File: src/rtl/uart_pkg.sv
// ----------------------------------------------------------------------------
// | Module  : uart_pkg                                                       |
// | Brief   : Shared state encoding and frame constants for the UART TX.    |
// | Revision: 1.0 - initial release                                          |
// ----------------------------------------------------------------------------
`default_nettype none

package uart_pkg;

  typedef enum logic [2:0] {
    IDLE  = 3'd0,
    FETCH = 3'd1,
    LOAD  = 3'd2,
    START = 3'd3,
    DATA  = 3'd4,
    STOP  = 3'd5
  } uart_state_e;

  localparam logic UART_START_BIT  = 1'b0;
  localparam logic UART_STOP_BIT   = 1'b1;
  localparam int   UART_DATA_W     = 8;
  localparam int   UART_FRAME_BITS = UART_DATA_W + 2;

endpackage

`default_nettype wire

File: src/rtl/baud_tick_gen.sv
// ----------------------------------------------------------------------------
// | Module  : baud_tick_gen                                                  |
// | Brief   : Free-running bit-period counter; tick marks the last cycle.   |
// | Revision: 1.0 - initial release                                          |
// ----------------------------------------------------------------------------
`default_nettype none

module baud_tick_gen #(
  parameter int CLKS_PER_BIT = 16
) (
  input  logic clk,
  input  logic reset_n,
  input  logic clear,
  output logic tick
);

  localparam int CNT_W = (CLKS_PER_BIT > 1) ? $clog2(CLKS_PER_BIT) : 1;
  localparam logic [CNT_W-1:0] C_TERMINAL = CNT_W'(CLKS_PER_BIT - 1);

  logic [CNT_W-1:0] r_count;
  logic             w_at_terminal;

  assign w_at_terminal = (r_count == C_TERMINAL);

  always_ff @(posedge clk or negedge reset_n) begin
    if (!reset_n) begin
      r_count <= '0;
    end else if (clear || w_at_terminal) begin
      r_count <= '0;
    end else begin
      r_count <= r_count + 1'b1;
    end
  end

  assign tick = ~clear & w_at_terminal;

endmodule

`default_nettype wire

File: src/rtl/fifo_uart_tx.sv
// ----------------------------------------------------------------------------
// | Module  : fifo_uart_tx                                                   |
// | Brief   : Pops bytes from a sync FIFO and sends them as UART 8N1 frames.|
// | Revision: 1.0 - initial release                                          |
// ----------------------------------------------------------------------------
`default_nettype none

module fifo_uart_tx
  import uart_pkg::*;
#(
  parameter int CLKS_PER_BIT = 16,
  parameter int DATA_W       = 8
) (
  input  logic              clk,
  input  logic              reset_n,
  input  logic              enable,
  input  logic              fifo_empty,
  input  logic [DATA_W-1:0] fifo_rd_data,
  output logic              fifo_rd_en,
  output logic              tx,
  output logic              busy,
  output logic              byte_done
);

  localparam int IDX_W = (DATA_W > 1) ? $clog2(DATA_W) : 1;
  localparam logic [IDX_W-1:0] C_LAST_BIT = IDX_W'(DATA_W - 1);

  uart_state_e       r_state;
  uart_state_e       w_state_next;
  logic [DATA_W-1:0] r_shift;
  logic [DATA_W-1:0] w_shift_next;
  logic [IDX_W-1:0]  r_bit_idx;
  logic [IDX_W-1:0]  w_bit_idx_next;
  logic              r_tx;
  logic              w_tx_next;
  logic              w_tick;
  logic              w_baud_clear;
  logic              w_fetch_ok;

  // Counter only runs while a bit is on the wire, so it starts at 0 in START.
  assign w_baud_clear = (r_state != START) && (r_state != DATA) && (r_state != STOP);

  baud_tick_gen #(
    .CLKS_PER_BIT(CLKS_PER_BIT)
  ) u_baud_tick_gen (
    .clk    (clk),
    .reset_n(reset_n),
    .clear  (w_baud_clear),
    .tick   (w_tick)
  );

  assign w_fetch_ok = enable & ~fifo_empty;

  always_ff @(posedge clk or negedge reset_n) begin
    if (!reset_n) begin
      r_state   <= IDLE;
      r_shift   <= '0;
      r_bit_idx <= '0;
      r_tx      <= UART_STOP_BIT;
    end else begin
      r_state   <= w_state_next;
      r_shift   <= w_shift_next;
      r_bit_idx <= w_bit_idx_next;
      r_tx      <= w_tx_next;
    end
  end

  always_comb begin
    w_state_next   = r_state;
    w_shift_next   = r_shift;
    w_bit_idx_next = r_bit_idx;
    case (r_state)
      IDLE: begin
        if (w_fetch_ok) w_state_next = FETCH;
      end
      FETCH: begin
        w_state_next = LOAD;
      end
      LOAD: begin
        w_shift_next = fifo_rd_data;
        w_state_next = START;
      end
      START: begin
        if (w_tick) begin
          w_state_next   = DATA;
          w_bit_idx_next = '0;
        end
      end
      DATA: begin
        if (w_tick) begin
          w_shift_next = {1'b0, r_shift[DATA_W-1:1]};
          if (r_bit_idx == C_LAST_BIT) begin
            w_state_next = STOP;
          end else begin
            w_bit_idx_next = r_bit_idx + 1'b1;
          end
        end
      end
      STOP: begin
        if (w_tick) w_state_next = w_fetch_ok ? FETCH : IDLE;
      end
      default: begin
        w_state_next = IDLE;
      end
    endcase
  end

  // tx is decoded from the next state so the pad is driven straight from a flop.
  always_comb begin
    w_tx_next = UART_STOP_BIT;
    case (w_state_next)
      START:   w_tx_next = UART_START_BIT;
      DATA:    w_tx_next = w_shift_next[0];
      default: w_tx_next = UART_STOP_BIT;
    endcase
  end

  assign tx         = r_tx;
  assign fifo_rd_en = (r_state == FETCH);
  assign busy       = (r_state != IDLE);
  assign byte_done  = (r_state == STOP) & w_tick;

endmodule

`default_nettype wire

File: config.mk
export PLATFORM = ihp-sg13g2
export DESIGN_NAME = fifo_uart_tx
export DESIGN_NICKNAME = d
export VERILOG_FILES = /design/src/rtl/uart_pkg.sv /design/src/rtl/baud_tick_gen.sv /design/src/rtl/fifo_uart_tx.sv
export SDC_FILE = /design/constraint.sdc
export NUM_CORES = 1
export LEC_CHECK = 0
export BUFFER_PORTS_ARGS = -buffer_cell sg13g2_buf_2
export CORE_AREA = 22 22 85 88
export CTS_CLUSTER_DIAMETER = 30
export DETAILED_ROUTE_END_ITERATION = 6
export DIE_AREA = 0 0 107 110
export PLACE_DENSITY = 0.7
export REMOVE_ABC_BUFFERS = 1
export SETUP_SLACK_MARGIN = 0.02
export SYNTH_ARGS = -nofsm -noshare
export SYNTH_HDL_FRONTEND = slang
export SYNTH_SLANG_ARGS = --single-unit
File: constraint.sdc
create_clock -name clk -period 1.1 [get_ports clk]
set_clock_uncertainty 0.2 [all_clocks]
set_input_delay 0.055 -clock clk [delete_from_list [all_inputs] [get_ports clk]]
set_output_delay 0.055 -clock clk [all_outputs]
set_load 0.02 [all_outputs]
Word-level counts from Yosys, hierarchy flattened

Cells that the tools add are included.

Flip-flop bits (word level): 19
Word-level logic and storage cells: 52
Bits of input ports: 12

Bitwise operators: 5
Multiplexer cells: 15
Equality and inequality tests: 15
Add/subtract/negate cells: 2
Reduce and logical (&&, ||, !) cells: 9

Operators with widths:

| kind                                           | count |
|---|---|
| 2-to-1 mux 3 bit                               | 8 |
| case mux 3 bit (6 select lines)                | 1 |
| case mux 8 bit (2 select lines)                | 1 |
| == test 3 bit (second input constant)          | 4 |
| == test 3 x 2 -> 1 bit (second input constant) | 3 |
| 2-to-1 mux 8 bit                               | 1 |
| != test 2 bit (second input constant)          | 3 |
| != test 3 bit (second input constant)          | 2 |
| case mux 3 bit (2 select lines)                | 1 |
| adder 4 x 1 -> 4 bit (second input constant)   | 1 |
| == test 4 bit (second input constant)          | 1 |
| 2-to-1 mux 4 bit                               | 1 |
| AND reduction 4 bit                            | 1 |
| nonzero test 2 bit                             | 2 |
| adder 3 x 1 -> 3 bit (second input constant)   | 1 |
| AND 1 bit                                      | 3 |
| == test 3 x 1 -> 1 bit (second input constant) | 1 |
| zero test 3 bit                                | 1 |
| != test 3 x 2 -> 1 bit (second input constant) | 1 |
| nonzero test 3 bit                             | 1 |
| logical AND 1 bit                              | 2 |
| NOT 1 bit                                      | 2 |
| case mux 1 bit (2 select lines)                | 1 |
| AND reduction 2 bit                            | 1 |
| other kinds (2)                                | 2 |

Depth between registers and ports, before layout

Word-level depth: 9
Gate-level depth with buffers: 7

By module

From an unflattened synthesis, not the netlist that was laid out.

Cell total of the unflattened synthesis: 111
Area total of the unflattened synthesis: 1835.8 sq um

By module, submodules not included:

| module        | cells each | sequential area each (sq um) | area an instance (sq um) | instances |
|---|---|---|---|---|
| fifo_uart_tx  | 96         | 734.8                        | 1536.5                   | 1 |
| baud_tick_gen | 15         | 196.0                        | 299.4                    | 1 |

Least setup slack after synthesis

OpenSTA, ideal clock, no wires.

Kind: reg2reg
Start point: reg u_baud_tick_gen.r_count[1]
End point: reg r_shift[0]
Stages on the path, launching flop included: 7
Data required time: 0.781 ns
Arrival: 0.839 ns
Setup slack: -0.058 ns
Path buffers: 1
Path through: dfrbpq_1 > and4_1 > buf_8 > nand3_1 > nand3b_1 > o21ai_1 > a21o_1

Cells in the longest elaborated chain, start to end: 4

RTL lines:

| item                            | line                | RTL |
|---|---|---|
| start, declared                 | baud_tick_gen.sv:20 | `logic [CNT_W-1:0] r_count;` |
| start signal, assigned          | baud_tick_gen.sv:31 | `r_count <= r_count + 1'b1;` |
| == test 4 bit                   | baud_tick_gen.sv:23 | `assign w_at_terminal = (r_count == C_TERMINAL);` |
| AND 1 bit                       | baud_tick_gen.sv:35 | `assign tick = ~clear & w_at_terminal;` |
| 2-to-1 mux 8 bit                | fifo_uart_tx.sv:90  | `if (w_tick) begin` |
| case mux 8 bit (2 select lines) | fifo_uart_tx.sv:72  | `case (r_state)` |
| via w_shift_next[0]             | fifo_uart_tx.sv:31  | `logic [DATA_W-1:0] w_shift_next;` |
| end signal, assigned            | fifo_uart_tx.sv:62  | `r_shift <= w_shift_next;` |
| end, declared                   | fifo_uart_tx.sv:30  | `logic [DATA_W-1:0] r_shift;` |

The timed path passes the listed nets, and every way through them passes these cells. The select of a mux whose other input is x is not followed.
A chain may end at the register's enable or synchronous reset.

Worst setup path after layout

Start point: reg u_baud_tick_gen.r_count[0]
End point: reg r_tx (netlist: tx)

Cells in the longest elaborated chain, start to end: 6
Elaborated cells on any way between the ends: 11

RTL lines:

| item                                                    | line                                                        | RTL |
|---|---|---|
| == test 4 bit *                                         | baud_tick_gen.sv:23                                         |  |
| AND 1 bit *                                             | baud_tick_gen.sv:35                                         |  |
| 2-to-1 mux 3 bit (on tied branches)                     | fifo_uart_tx.sv:100, fifo_uart_tx.sv:84, fifo_uart_tx.sv:90 |  |
| case mux 3 bit (6 select lines)                         | fifo_uart_tx.sv:72                                          |  |
| == test 3 bit or == test 3 x 2 -> 1 bit (tied branches) | fifo_uart_tx.sv:111                                         | `case (w_state_next)` |
| case mux 1 bit (2 select lines) *                       | fifo_uart_tx.sv:111                                         |  |
| end signal, assigned                                    | fifo_uart_tx.sv:64                                          | `r_tx <= w_tx_next;` |
| end, declared                                           | fifo_uart_tx.sv:34                                          | `logic r_tx;` |

Every way passes the cells marked *; elsewhere a longest branch is shown, timed or not. The select of a mux whose other input is x is not followed.

==> metrics <==
die height 110 um; post-layout util approximately 59%; H-Tree Depth 2; post-DP HPWL 2.463 mm; Max Buffers Root-to-Sink 2; Sw Pwr between 400 and 500 uW; Data required, critical path 970 ps; vias in the first global route between 900 and 1000; IO Count 16; gpl congestion 0.4782; Starting Density 44.05%; die area 11770 um^2; Pleak 119.1 nW; drt drc 0; Post-Synthesis Cells 106; post-synthesis simple-gate area fraction 22.43%; sequential-to-total area share from yosys stat 52.30%; initial drt markers 57; Netlist cell types 25; Pre-Repair DR Iteration Count 4; PwrDens 882.6 nW/um^2; Arr. time, crit path 1040 ps; DP Cell Count between 100 and 150; Seq cells post-synth 19; Metal4 Wirelength 98 um; synth warn 1; final worst slack -71.76 ps; status complete, but fails checks; Int Power 1.618 mW; crit start category register; Logic pwr share between 20% and 30%; post-route setup TNS -313.8 ps; Yosys top cell area share 52.30%; ANT cells 0; Hold Path Class register to register; IO buf count 15; minimum clock period 1172 ps; largest net degree at the start of global routing 9; Tot GR Track Use 4.331%; Fin. Hold Viols 0; tap cell count 0; failing checks negative setup slack; total CTS buffers 5; Setup violations, final 5; Final ANT Viol Nets 0; wire per inst ~21 um; Root Driver buf_2; initial antenna violation count 0; sequential share of power 63.5%; fin nets 177; critical path type register to register; mux cell area share after synthesis between 1 and 1.5%; Core Rows 17; clock share of power 11.3%; pins over their fanout limit 0; Netlist Area Pre-Place 1780 um^2; final non-filler cell total 164; Final Instance Area between 2000 and 2500 um^2; routed vias approximately 960; first-pass GRT wire length roughly 5.5 mm; hold slack final 97.89 ps; CTS tree built; Slew @ Worst Pin 202.4 ps; XOR/XNOR share of the synthesized area 2.447%; Tcrit/Tclk final 106.5%; Die X 107 um; layout cell share with drive strength beyond 1 27.44%; WL final 3.469 mm; crit-path max FO 4; VDD IR max 4.331 mV; Avg Vias per Cell roughly 5.8; fmax 0.8534 GHz; cell taking the most area after synthesis dfrbpq_1; Sink Count 19; total core area 4041 um^2; grt ovf 0; worst reg-to-reg setup slack -70 ps; largest family of logic cells by synthesized area simple AND/OR/NAND/NOR gates; RSZ-0062 raised after global routing yes; wl on Metal2 1.995 mm; max_cap viols 0; Cell Area, Placed roughly 2000 um^2; wire length on Metal3 1.376 mm; relative slew slack 91.93%; Tot Pwr 2.114 mW; compound-gate portion of the synthesized area 14.66%; Setup Slack @ Placement -61.92 ps; Pins Over Slew Limit 0; Area Overhead vs Synth 34.56%; Mean Syn Cell Area approximately 17 um^2; worst skew pair latency 200 ps; kind of end point of the critical path register; Area contributors post-synth dfrbpq_1 52%, nand2_1 7.3%, a22oi_1 5.5%, o21ai_1 5.1%, buf_8 4.0%; Worst-path clk slew 70 ps; Switching Fraction 23.46%
-- worst paths after layout --
| path | cells past startpoint | startpoint | to |
|---|---|---|---|
| hold / removal | 2 | r_shift[4] | r_shift[4] |
| hold reg to reg | 2 | r_shift[4] | r_shift[4] |
| max in group asynchronous | 3 | reset_n | r_shift[1] |
| setup / recovery | 6 | u_baud_tick_gen.r_count[0] | tx |
| setup reg to reg | 6 | u_baud_tick_gen.r_count[0] | tx |
| min in group asynchronous | 2 | reset_n | u_baud_tick_gen.r_count[0] |
-- Yosys cell counts --
cell	instances
o21ai_1	10
buf_4	2
a22oi_1	9
nor2_1	8
xnor2_1	1
nor2_2	1
and2_1	4
dfrbpq_1	19
or2_1	1
and3_1	1
nor3_1	1
nand4_1	3
a221oi_1	1
a21oi_1	5
inv_1	5
nor2b_1	3
nand3b_1	1
nand2_1	18
mux2_1	1
xor2_1	2
buf_8	3
a21o_1	1
and4_1	1
nand3_1	2
nand2b_1	3
-- critical path: stages, from the launching register on --
cell and delay, ps:
dfrbpq_2 200, and4_1 200, nand3_1 160, nand3b_1 100, buf_1 100, a21oi_2 60, o21ai_1 40
-- registers in the layout, indices dropped and copies added (netlist names) --
name / count
r_shift: 8
u_baud_tick_gen.r_count: 4
r_bit_idx: 3
r_state: 3
tx: 1
-- metal layers --
layer / up-vias / share of wire (%) / global-route usage (%)
Metal1: 495 / - / -
Metal4: 0 / 2.8 / 0
Metal5: - / 0 / 0
Metal2: 433 / 58 / 11.72
Metal3: 27 / 40 / 6.210
-- final cells by class --
type / count / area (um^2)
clock inverter: 1 / 5.443
fill: 223 / 1646
clock buffer: 5 / 45.36
sequential: 19 / 941.7
multi-input combinational: 77 / 760.2
inverter: 5 / 27.22
timing repair buffer: 57 / 615.1
-- cell usage in the layout, fill, tap and decap left out --
| cell type | n |
|---|---|
| nand4_1 | 3 |
| nand2_2 | 1 |
| a21oi_1 | 4 |
| buf_1 | 22 |
| inv_1 | 6 |
| mux2_1 | 1 |
| a21o_1 | 1 |
| buf_8 | 4 |
| nand3b_1 | 1 |
| or2_1 | 1 |
| a221oi_1 | 1 |
| nand2_1 | 17 |
| xnor2_1 | 1 |
| dfrbpq_1 | 13 |
| nand2b_1 | 3 |
| nand3_1 | 2 |
| xor2_1 | 2 |
| nor2_2 | 5 |
| nor2_1 | 4 |
| and4_1 | 1 |
| a22oi_1 | 9 |
| nor2b_1 | 1 |
| nor2b_2 | 2 |
| buf_2 | 25 |
| nor3_2 | 1 |
| and3_1 | 1 |
| dfrbpq_2 | 6 |
| a21oi_2 | 1 |
| and2_1 | 4 |
| dlygate4sd3_1 | 11 |
| o21ai_1 | 10 |
-- logic make-up (layout without fill, tap and decap cells) --
| group | Yosys count | after routing |
|---|---|---|
| buffers and inverters | 10 | 68 |
| flip-flops | 19 | 19 |
| AND/OR/NAND/NOR | 47 | 47 |
| AO/OA/AOI/OAI | 26 | 26 |
| multiplexers | 1 | 1 |
| XOR/XNOR | 3 | 3 |
-- power by group through the flow --
stage / Clock [mW] / Sequential, mW / Combinational, mW
2_1_floorplan: 0 / 1.34 / 0.259
3_3_place_gp: 0 / 1.33 / 0.431
3_5_place_dp: 0 / 1.34 / 0.454
4_1_cts: 0.243 / 1.33 / 0.510
5_1_grt: 0.261 / 1.35 / 0.593
6_report: 0.240 / 1.34 / 0.532
-- timing repair --
item,4_1_cts,5_1_grt
hold buffers,11,0
setup buffers,3,6
resized for setup,13,10
hold endpoints to repair,13,0
pin swaps,12,10
endpoints found under the setup margin,18,18
(Power assumes the default switching activity.)
